### src/rtl/alu_pkg.sv
// alu_pkg: shared widths and the write-back FIFO entry record for alu_wb.
package alu_pkg;
  localparam int DATA_W = 4;
  localparam int REG_N = 4;
  localparam int FIFO_DEPTH = 2;
  localparam int REG_AW = $clog2(REG_N);
  typedef struct packed {
    logic [DATA_W-1:0] r;
    logic zero;
    logic carry;
    logic sign;
    logic [REG_AW-1:0] dst;
    logic wen;
    logic fwen;
  } wb_entry_t;
endpackage

### src/rtl/wb_fifo.sv
// wb_fifo: 2-entry in-order result FIFO; storage and read pointer are exposed for head access and bypass.
module wb_fifo
  import alu_pkg::*;
(
  input  logic                        clk,
  input  logic                        rst_n,
  input  logic                        push,
  input  logic                        pop,
  input  wb_entry_t                   din,
  output wb_entry_t [FIFO_DEPTH-1:0]  mem,
  output logic                        rd_ptr,
  output logic                        full,
  output logic                        empty,
  output logic [1:0]                  count
);
  logic wr_ptr;
  logic do_push;
  logic do_pop;
  assign full = count == 2'(FIFO_DEPTH);
  assign empty = count == 2'd0;
  assign do_push = push && !full;
  assign do_pop = pop && !empty;
  always_ff @(posedge clk or negedge rst_n) begin
    if (!rst_n) begin
      wr_ptr <= 1'b0;
      rd_ptr <= 1'b0;
      count <= 2'd0;
    end else begin
      wr_ptr <= wr_ptr ^ do_push;
      rd_ptr <= rd_ptr ^ do_pop;
      count <= count + 2'(do_push) - 2'(do_pop);
    end
  end
  // Payload needs no reset: it is only observed while count marks it valid.
  always_ff @(posedge clk) begin
    if (do_push) mem[wr_ptr] <= din;
  end
endmodule

### src/rtl/alu_wb.sv
// alu_wb: ALU write-back stage with register file, flag register and 2-entry retire FIFO.
// Define ALU_WB_BYPASS_EN to forward pending FIFO results onto the read ports.
module alu_wb
  import alu_pkg::*;
(
  input  logic              clk,
  input  logic              rst_n,
  input  logic              in_valid,
  output logic              in_ready,
  input  logic [DATA_W-1:0] in_r,
  input  logic              in_zero,
  input  logic              in_carry,
  input  logic              in_sign,
  input  logic [REG_AW-1:0] in_dst,
  input  logic              in_wen,
  input  logic              in_fwen,
  input  logic              ext_we,
  input  logic [REG_AW-1:0] ext_addr,
  input  logic [DATA_W-1:0] ext_data,
  input  logic [REG_AW-1:0] rd_a_addr,
  input  logic [REG_AW-1:0] rd_b_addr,
  output logic [DATA_W-1:0] rd_a,
  output logic [DATA_W-1:0] rd_b,
  output logic              flag_zero,
  output logic              flag_carry,
  output logic              flag_sign,
  output logic [1:0]        pend_cnt
);
  wb_entry_t [FIFO_DEPTH-1:0] mem;
  wb_entry_t din;
  wb_entry_t head;
  logic rd_ptr;
  logic full;
  logic empty;
  logic push;
  logic retire;
  logic [DATA_W-1:0] rf [REG_N];
  assign din = '{r: in_r, zero: in_zero, carry: in_carry, sign: in_sign,
                 dst: in_dst, wen: in_wen, fwen: in_fwen};
  assign in_ready = !full;
  assign push = in_valid && in_ready;
  assign retire = !empty && !ext_we;
  assign head = mem[rd_ptr];
  wb_fifo u_fifo (
    .clk(clk), .rst_n(rst_n), .push(push), .pop(retire), .din(din),
    .mem(mem), .rd_ptr(rd_ptr), .full(full), .empty(empty), .count(pend_cnt)
  );
  // External loads block retire, so the two never write in the same cycle.
  always_ff @(posedge clk or negedge rst_n) begin
    if (!rst_n) begin
      for (int i = 0; i < REG_N; i++) rf[i] <= '0;
    end else if (ext_we) begin
      rf[ext_addr] <= ext_data;
    end else if (retire && head.wen) begin
      rf[head.dst] <= head.r;
    end
  end
  always_ff @(posedge clk or negedge rst_n) begin
    if (!rst_n) {flag_zero, flag_carry, flag_sign} <= 3'b000;
    else if (retire && head.fwen) {flag_zero, flag_carry, flag_sign} <= {head.zero, head.carry, head.sign};
  end
`ifdef ALU_WB_BYPASS_EN
  wb_entry_t young;
  assign young = mem[~rd_ptr];
  // Younger pending write to the same register shadows the older one.
  assign rd_a = (full && young.wen && young.dst == rd_a_addr) ? young.r :
                (!empty && head.wen && head.dst == rd_a_addr) ? head.r : rf[rd_a_addr];
  assign rd_b = (full && young.wen && young.dst == rd_b_addr) ? young.r :
                (!empty && head.wen && head.dst == rd_b_addr) ? head.r : rf[rd_b_addr];
`else
  assign rd_a = rf[rd_a_addr];
  assign rd_b = rf[rd_b_addr];
`endif
endmodule

### config.mk
export PLATFORM = asap7
export DESIGN_NAME = alu_wb
export DESIGN_NICKNAME = d
export VERILOG_FILES = /design/src/rtl/alu_pkg.sv /design/src/rtl/wb_fifo.sv /design/src/rtl/alu_wb.sv
export SDC_FILE = /design/constraint.sdc
export NUM_CORES = 1
export LEC_CHECK = 0
export ABC_AREA = 0
export BUFFER_PORTS_ARGS = -buffer_cell BUFx4_ASAP7_75t_R
export CORE_ASPECT_RATIO = 0.5
export CORE_MARGIN = 0.75
export CORE_UTILIZATION = 39
export CORNER = TC
export CTS_BUF_LIST = BUFx4_ASAP7_75t_R
export DETAILED_ROUTE_END_ITERATION = 8
export GPL_TIMING_DRIVEN = 0
export HOLD_SLACK_MARGIN = 10.0
export SLEW_MARGIN = 10
export SYNTH_ARGS = -nofsm -noshare
export SYNTH_HDL_FRONTEND = slang
export SYNTH_SLANG_ARGS = --single-unit
### constraint.sdc
# times in ps, capacitances in fF
create_clock -name clk -period 397 [get_ports clk]
set_input_delay 79.4 -clock clk [delete_from_list [all_inputs] [get_ports clk]]
set_output_delay 79.4 -clock clk [all_outputs]
set_load 0.5 [all_outputs]
==> results.toml, run 1 <==
[clock_tree]
numCtsBuffers = 5
cts_htree_levels = 2
hold_buffers = 0
cts_resized = 0
cts_root_buf = "BUFx4"
cts.path.max_buffers = 2
path_clk_slew_ps = 26
cts_sinks = 45
cts_setup_buffers = 0
clock_latency_ps = 57
cts_tree = "done"

[die]
fp.dieArea_um2 = 121
core_area_um2 = 86.1
ios = 39
dieWidth_um = 14.8
fp-row-count = 24
initial_utilization_pct = 40.2
die_y_um = 8.16

[flow_run]
max_cap_viol_count = 0

[placement]
hpwlAfterDp_um = 545
place_ws_ps = 84.8
globalplace.congestion = 0.532
numPortBuffers = 35
dp_cells = 364

[synth]
synth_comb_area_leader = "compound AO/OA/AOI/OAI gates"
syn_avg_cell_area_um2 = 0.134
synth_compound_area_share_pct = 31.0
synth-async-reset-ratio_pct = 51.1
synth_cell_type_count = 22
yosys_warnings = 1
synthesis.instances = 259
synthFlopType = "DFFASRHQNx1"
synth-simple-area-share_pct = 16.2
ys_ff_latch = 45
seq_area_frac_synth_pct = 43.7
synthXorXnorAreaFrac_pct = 0.926
synthesis.area_um2 = 34.6
synthAdderAreaFrac_pct = 0

[finish]
layout.core_utilization_pct = 47.9
fin_nets = 348
seqCellArea_um2 = 15.1
nFillCells = 468
syn2layout_area_growth_pct = 19.0
multi_input_area_um2 = 16.7
antenna_cells = 0
drive_gt1_share_pct = 34.7
instances_no_fill = 371

[routing]
drc = 0
vias_per_cell = 6.88
wl_um = 701
via_count = 2551
wl_per_cell_um = 1.89
first_iter_violations = 79
firstDrtPassIters = 2
ant_nets = 0

[worst_setup_path]
cp-start-kind = "input pin"
cp-end-kind = "output port"
max_stage_delay_ps = 40
worstSetupPathType = "input pin to output port"
critical_path_required_ps = 318
path_max_fanout = 10
path_cells = "BUFx2 -> BUFx2 -> NOR2x1 -> AO21x1 -> AO21x1 -> BUFx4"
critPathArrivalTime_ps = 234
cpMaxStageDelayCell = "BUFx2"

[timing]
fin_crit_ps = 313
max_freq_mhz = 3190
rsz0062_at_grt = "no"
clock_skew_ps = 3.57
hold_viol = 0
worst_slack_ps = 83.7
slew-limit-headroom_pct = 77.9
maxSlewViolCount = 0
final.setup.tns_ps = 0
setup_viol = 0
worstMarginPinSlew_ps = 70.8
fin_crit_sh_pct = 78.9

[grt]
grt-ovfl-total = 0
grt_pass1_wl_mm = 1.13
grt_pass1_vias = 2439
grt_max_degree = 24
grt_use_total_pct = 7.26

[status]
status = "completed"

[hold_path]
hp-class = "input pin to asynchronous set/reset pin"

[power_and_ir_drop]
vdd_drop_max_uv = 3360
total_leakage_power_nw = 30.3
p_per_area_nw_per_um2 = 15900
p_total_uw = 657
registers in the layout, indices dropped and copies added (netlist names):
signal and flops:
flag_carry 1, flag_sign 1, flag_zero 1, rf 16, u_fifo.count 2, u_fifo.mem 22, u_fifo.rd_ptr 1, u_fifo.wr_ptr 1
worst max-delay path: cells and delay by family:
kind                   cells  cell delay [ps]
buffers and inverters      3               92
AOI/OAI and AO/OA          2               45
and+or+nand+nor            1               15
cell usage in the layout, fill, tap and decap left out, types with 6 or more instances in the layout:
master,count
INVx1,37
AND3x1,15
OA211x2,14
AO222x2,12
BUFx2,8
NAND2x1,33
BUFx4,40
AO21x1,30
OA21x2,20
DFFHQNx1,22
DFFASRHQNx1,23
TIEHIx1,23
NOR2x1,12
AOI21x1,6
cell families after synthesis:
logic type	count (synthesis)
AOI/OAI and AO/OA	96
and+or+nand+nor	64
buffers and inverters	51
DFF	45
xor gates and xnor gates	2
other	1
worst paths after layout:
kind / slack (ps) / from / end / depth (start not counted)
max: 84 / rd_a_addr[1] / rd_a[1] / 6
min: 25 / rst_n / u_fifo.wr_ptr / 1
max reg2reg: 130 / u_fifo.count[0] / rf[14] / 6
min reg2reg: 52 / u_fifo.mem[16] / u_fifo.mem[16] / 1
max in group asynchronous: 348 / rst_n / rf[3] / 1
min in group clk: 42 / ext_we / u_fifo.count[1] / 2
metal layers:
layer | up-vias | part of all wire [%] | wire, µm | GRT usage, %
M5 | 0 | 3.1 | 22 | 2.09
M3 | 108 | 48 | 336 | 14.7
M2 | 1415 | 43 | 299 | 16.5
M7 | - | 0 | 0 | 0
M1 | 1001 | - | - | -
M4 | 27 | 6.1 | 43 | 1.73
M6 | 0 | 0 | 0 | 0
synth_stat cells (6+ instances only):
library cell  instances  share of area [%]
OA21x2               20                5.9
AO21x1               30                7.6
DFFHQNx1             22                 19
AND3x1               15                3.8
NAND2x1              33                8.3
OA211x2              14                4.7
AOI21x1               6                2.0
AO222x2              12                6.1
INVx1                37                4.7
NOR2x1               12                3.0
DFFASRHQNx1          23                 25
BUFx2                 8                1.7
final cells by class:
type	instances	area share (%)
tie	23	2.44
clock inverter	2	0.354
timing repair buffer	35	8.66
tap	48	3.39
clock buffer	5	1.24
inverter	38	4.07
sequential	45	36.7
buffer	13	2.76
multi-input combinational	162	40.4
through the flow:
| stage | instance area [µm²] | hold WS [ps] |
|---|---|---|
| final | 41.2 | 24.6 |
| after global routing | 41.2 | 24.0 |
| after CTS | 41.2 | 25.2 |
| after detailed placement | 40.6 | 53.1 |
| after global placement | 40.6 | 52.5 |
| after floorplan | 35.6 | 51.3 |
report_power, final:
group          switching (mW)  internal, mW
Combinational           0.138         0.167
Clock                  0.0432        0.0251
Sequential             0.0469         0.237
No activity file was read; power rests on OpenSTA's default activity.
==> run 2: changes to the inputs <==
- clock period: 397 -> 310 ps (I/O delays scaled with it)
==> run 2 against run 1 <==
Clock-buffer cell count stayed put. Worst hold slack worse by 2.1 ps. Sequential cell count stayed put. Worst setup slack worse by 62 ps. Register-to-register slack got worse by 87 ps. Clock power is 28% higher. Combinational power up 28%. Final cell count up 0.27%. Critical endpoint is now rd_a[3]. Highest routed layer unchanged.
==> results.toml, run 2 (same netlist as run 1, synthesis figures left out) <==
[finish]
reg.largest.list = "u_fifo.mem x22, rf x16, u_fifo.count x2"
drive_gt1_share_pct = 34.9
fin_nets = 349
fin_area_um2 = 41.3
regMostFlops = "u_fifo.mem"
largest_reg_flops = 22
antenna_cells = 0
final_common_cell = "BUFx4"
nFillCells = 472
mostFrequentLayoutCells = "BUFx4 (40), INVx1 (37), NAND2x1 (33)"
syn2layout_area_growth_pct = 19.2
instances_no_fill = 372
layout.core_utilization_pct = 48.0

[routing]
vias_per_cell = 6.92
via_count = 2573
firstDrtPassIters = 3
ant_nets = 0
drc = 0
wl_um = 701
first_iter_violations = 88
wl_per_cell_um = 1.88

[worst_setup_path]
critical_path_required_ps = 248
cp-start-kind = "register"
critPathArrivalTime_ps = 226
cp-end-kind = "output port"
path_max_fanout = 3
worstSetupPathType = "register to output port"

[clock_tree]
cts_setup_buffers = 0
cts_resized = 0
numCtsBuffers = 5
clock_latency_ps = 57
cts_htree_levels = 2
hold_buffers = 1
cts.path.max_buffers = 2
path_clk_slew_ps = 27
cts_tree = "done"
cts_sinks = 45
cts_root_buf = "BUFx4"

[die]
die_y_um = 8.16
fp.dieArea_um2 = 121
initial_utilization_pct = 40.2
fp-row-count = 24
ios = 39
dieWidth_um = 14.8
core_area_um2 = 86.1

[timing]
max_freq_mhz = 3470
hold_viol = 0
slew-limit-headroom_pct = 77.9
final.setup.tns_ps = 0
rsz0062_at_grt = "no"
fin_crit_ps = 288
clock_skew_ps = 3.66
fin_crit_sh_pct = 92.9
worstMarginPinSlew_ps = 70.8
maxSlewViolCount = 0
setup_viol = 0

[placement]
placed_area_um2 = 40.6
numPortBuffers = 35
hpwlAfterDp_um = 545
globalplace.congestion = 0.532
dp_cells = 364

[status]
status = "completed"

[grt]
grt_util_m4_pct = 1.73
use_m3_pct = 14.8
grt_util_m2_pct = 16.5
busiest_layer = "M2"
grt_max_degree = 24
grt-ovfl-total = 0
grt_use_total_pct = 7.26
grt_pass1_wl_mm = 1.14
grt_pass1_vias = 2446

[flow_run]
max_cap_viol_count = 0

[hold_path]
hp-class = "input pin to asynchronous set/reset pin"

[power_and_ir_drop]
p_total_uw = 842
p_per_area_nw_per_um2 = 20400
vdd_drop_max_uv = 4310
total_leakage_power_nw = 30.3
[run 2: stage by stage]
step / setup WS [ps] / hold slack, ps
after floorplan: 65.0 / 40.8
after global placement: 35.1 / 52.5
after detailed placement: 32.6 / 53.1
after CTS: 21.3 / 23.4
after global routing: 13.9 / 22.8
final: 22.1 / 22.5
[run 2: report_power, final]
group	internal [mW]	leakage, nW	switching, mW	total, mW
combinational	0.214	20.6	0.177	0.391
sequential	0.304	9.01	0.0600	0.364
clock	0.0321	0.750	0.0556	0.0877
[run 2: critical path, stage by stage, from the launching register on]
cell and delay (ps):
DFFASRHQNx1 73, NAND2x1 13, OA211x2 36, AO21x1 22, BUFx4 25
[run 2: layout make-up]
type	instances	area (µm²)	share of cell area, %
multi-input combinational	162	16.7	40.3
sequential	45	15.1	36.6
timing repair buffer	36	3.65	8.82
inverter	38	1.68	4.06
tap	48	1.40	3.39
buffer	13	1.14	2.75
tie	23	1.01	2.44
clock buffer	5	0.510	1.24
clock inverter	2	0.146	0.353
[run 2: metal layers]
layer  up-vias  share of wire (%)  routed length, µm
M1        1003                  -                  -
M2        1425                 43                302
M3         118                 48                336
M4          27                5.7                 40
M5           0                3.0                 21
M6           0                  0                  0
M7           -                  0                  0
[run 2: worst paths after layout]
path	startpoint	to	slack (ps)	cells after the start
max	rf[7]	rd_a[3]	22	4
min	rst_n	u_fifo.wr_ptr	22	2
max reg2reg	u_fifo.count[0]	rf[14]	43	6
min reg2reg	u_fifo.mem[16]	u_fifo.mem[16]	52	1
max in group asynchronous	rst_n	rf[3]	262	2
min in group clk	ext_we	u_fifo.count[1]	24	2
==> run 3: changes to the inputs <==
- CORE_UTILIZATION: 39 -> 40
==> run 3 against run 2 <==
Final area is 0.21% higher. Clock power increased by 4.9%. Combinational power barely moved. First-iteration DRC count down 43%. Sequential power barely moved. Critical endpoint is now rd_a[2]. Global-route usage grew 0.28 points. Clock-buffer cell count is 1 higher. Sequential share of layout area fell by 0.077 points. Non-clock buffer count is the same. Worst hold slack gained 1.8 ps.
==> results.toml, run 3 (same netlist as run 1, synthesis figures left out) <==
[timing]
maxSlewViolCount = 0
fin_crit_ps = 288
fin_crit_sh_pct = 92.9
worstMarginPinSlew_ps = 72.1
hold_viol = 0
whs_ps = 24.3
setup_viol = 0
worst_slack_ps = 22.1
clock_skew_ps = 3.92
final.setup.tns_ps = 0
max_freq_mhz = 3470
slew-limit-headroom_pct = 77.5
rsz0062_at_grt = "no"

[die]
core_area_um2 = 85.0
fp-row-count = 24
initial_utilization_pct = 40.7
fp.dieArea_um2 = 118
ios = 39
dieWidth_um = 14.7
die_y_um = 8.08

[power_and_ir_drop]
p_per_area_nw_per_um2 = 20500
total_leakage_power_nw = 30.4
vdd_drop_max_uv = 4710
p_total_uw = 848

[worst_setup_path]
path_max_fanout = 3
cp_top_family = "flip-flops"
r2r-start = "u_fifo.rd_ptr"
cpMaxStageDelayCell = "DFFASRHQNx1"
regToRegSetupSlack_ps = 38
worstSetupPathType = "register to output port"
critPathArrivalTime_ps = 226
cp-start-kind = "register"
r2r_cells = 6
max_stage_delay_ps = 73
critical_path_required_ps = 248
worstReg2RegEnd = "flag_zero"
path_cells = "NAND2x1 -> OA211x2 -> AO21x1 -> BUFx4"
cp-end-kind = "output port"
crit_buf_inv = 1

[routing]
wl_per_cell_um = 1.88
ant_nets = 0
vias_per_cell = 7.02
via_count = 2618
first_iter_violations = 50
wl_um = 701
drc = 0
firstDrtPassIters = 4

[finish]
reg.largest.list = "u_fifo.mem x22, rf x16, u_fifo.count x2"
fin_nets = 349
nFillCells = 476
antenna_cells = 0
regMostFlops = "u_fifo.mem"
instances_no_fill = 373
mostFrequentLayoutCells = "BUFx4 (41), INVx1 (38), NAND2x1 (33)"
largest_reg_flops = 22
drive_gt1_share_pct = 34.8
syn2layout_area_growth_pct = 19.5
fin_area_um2 = 41.4
final_common_cell = "BUFx4"
layout.core_utilization_pct = 48.7

[placement]
hpwlAfterDp_um = 537
dp_cells = 364
numPortBuffers = 35
placed_area_um2 = 40.6
place_ws_ps = 32.8
globalplace.congestion = 0.546

[clock_tree]
cts_root_buf = "BUFx4"
cts.path.max_buffers = 2
clock_latency_ps = 57
path_clk_slew_ps = 26
numCtsBuffers = 5
cts_setup_buffers = 0
cts_htree_levels = 2
cts_sinks = 45
cts_tree = "done"

[status]
status = "completed"

[grt]
grt_use_total_pct = 7.55
grt-ovfl-total = 0
grt_pass1_vias = 2505
grt_pass1_wl_mm = 1.15
grt_max_degree = 24

[hold_path]
hp-class = "input pin to asynchronous set/reset pin"

[flow_run]
max_cap_viol_count = 0
run 3: changes by cell type in the layout (fill, tap and decap cells not counted):
| cell | delta |
|---|---|
| BUFx4 | +1 |
| INVx1 | +1 |
| INVx3 | -2 |
| INVx4 | +1 |
run 3: worst register-to-register path: stages (launching register included):
cell and delay (ps):
DFFASRHQNx1 76, BUFx3 40, BUFx3 33, OA211x2 36
BUFx2 29, NAND2x1 19, OA21x2 23
run 3: repair_timing:
item | 4_1_cts | 5_1_grt
resized for setup | 0 | 0
hold buffers | 1 | 0
hold endpoints to repair | 5 | 0
run 3: final cells by class:
class	count	area, µm²	area share [%]
buffer	13	1.14	2.75
clock buffer	6	0.612	1.48
clock inverter	2	0.131	0.317
inverter	38	1.68	4.05
multi-input combinational	162	16.7	40.2
sequential	45	15.1	36.6
tap	48	1.40	3.38
tie	23	1.01	2.43
timing repair buffer	36	3.65	8.81
run 3: report_power, final:
| part | internal (mW) | leakage (nW) | total (mW) | switching [mW] |
|---|---|---|---|---|
| clock network | 0.0372 | 0.844 | 0.0920 | 0.0548 |
| logic | 0.214 | 20.6 | 0.390 | 0.176 |
| registers | 0.304 | 9.01 | 0.365 | 0.0615 |
run 3: how the worst max path moves through the flow:
| stage | start | to | slack (ps) | cells past startpoint |
|---|---|---|---|---|
| global route | rf[6] | rd_a[2] | 15 | 4 |
| floorplan | u_fifo.rd_ptr | flag_carry | 65 | 6 |
| detailed placement | rd_b_addr[1] | rd_b[1] | 33 | 6 |
| CTS | rf[6] | rd_a[2] | 21 | 4 |
| global placement | rd_b_addr[1] | rd_b[1] | 35 | 6 |
| finish | rf[6] | rd_a[2] | 22 | 4 |
run 3: per-layer routing:
| metal | share of wire [%] | vias to the layer above | global-route usage, % | routed length, µm |
|---|---|---|---|---|
| M7 | 0 | - | 0 | 0 |
| M6 | 0 | 0 | 0 | 0 |
| M5 | 3.6 | 0 | 2.23 | 25 |
| M4 | 7.0 | 35 | 1.87 | 49 |
| M3 | 48 | 146 | 14.9 | 333 |
| M2 | 42 | 1433 | 17.5 | 292 |
| M1 | - | 1004 | - | - |
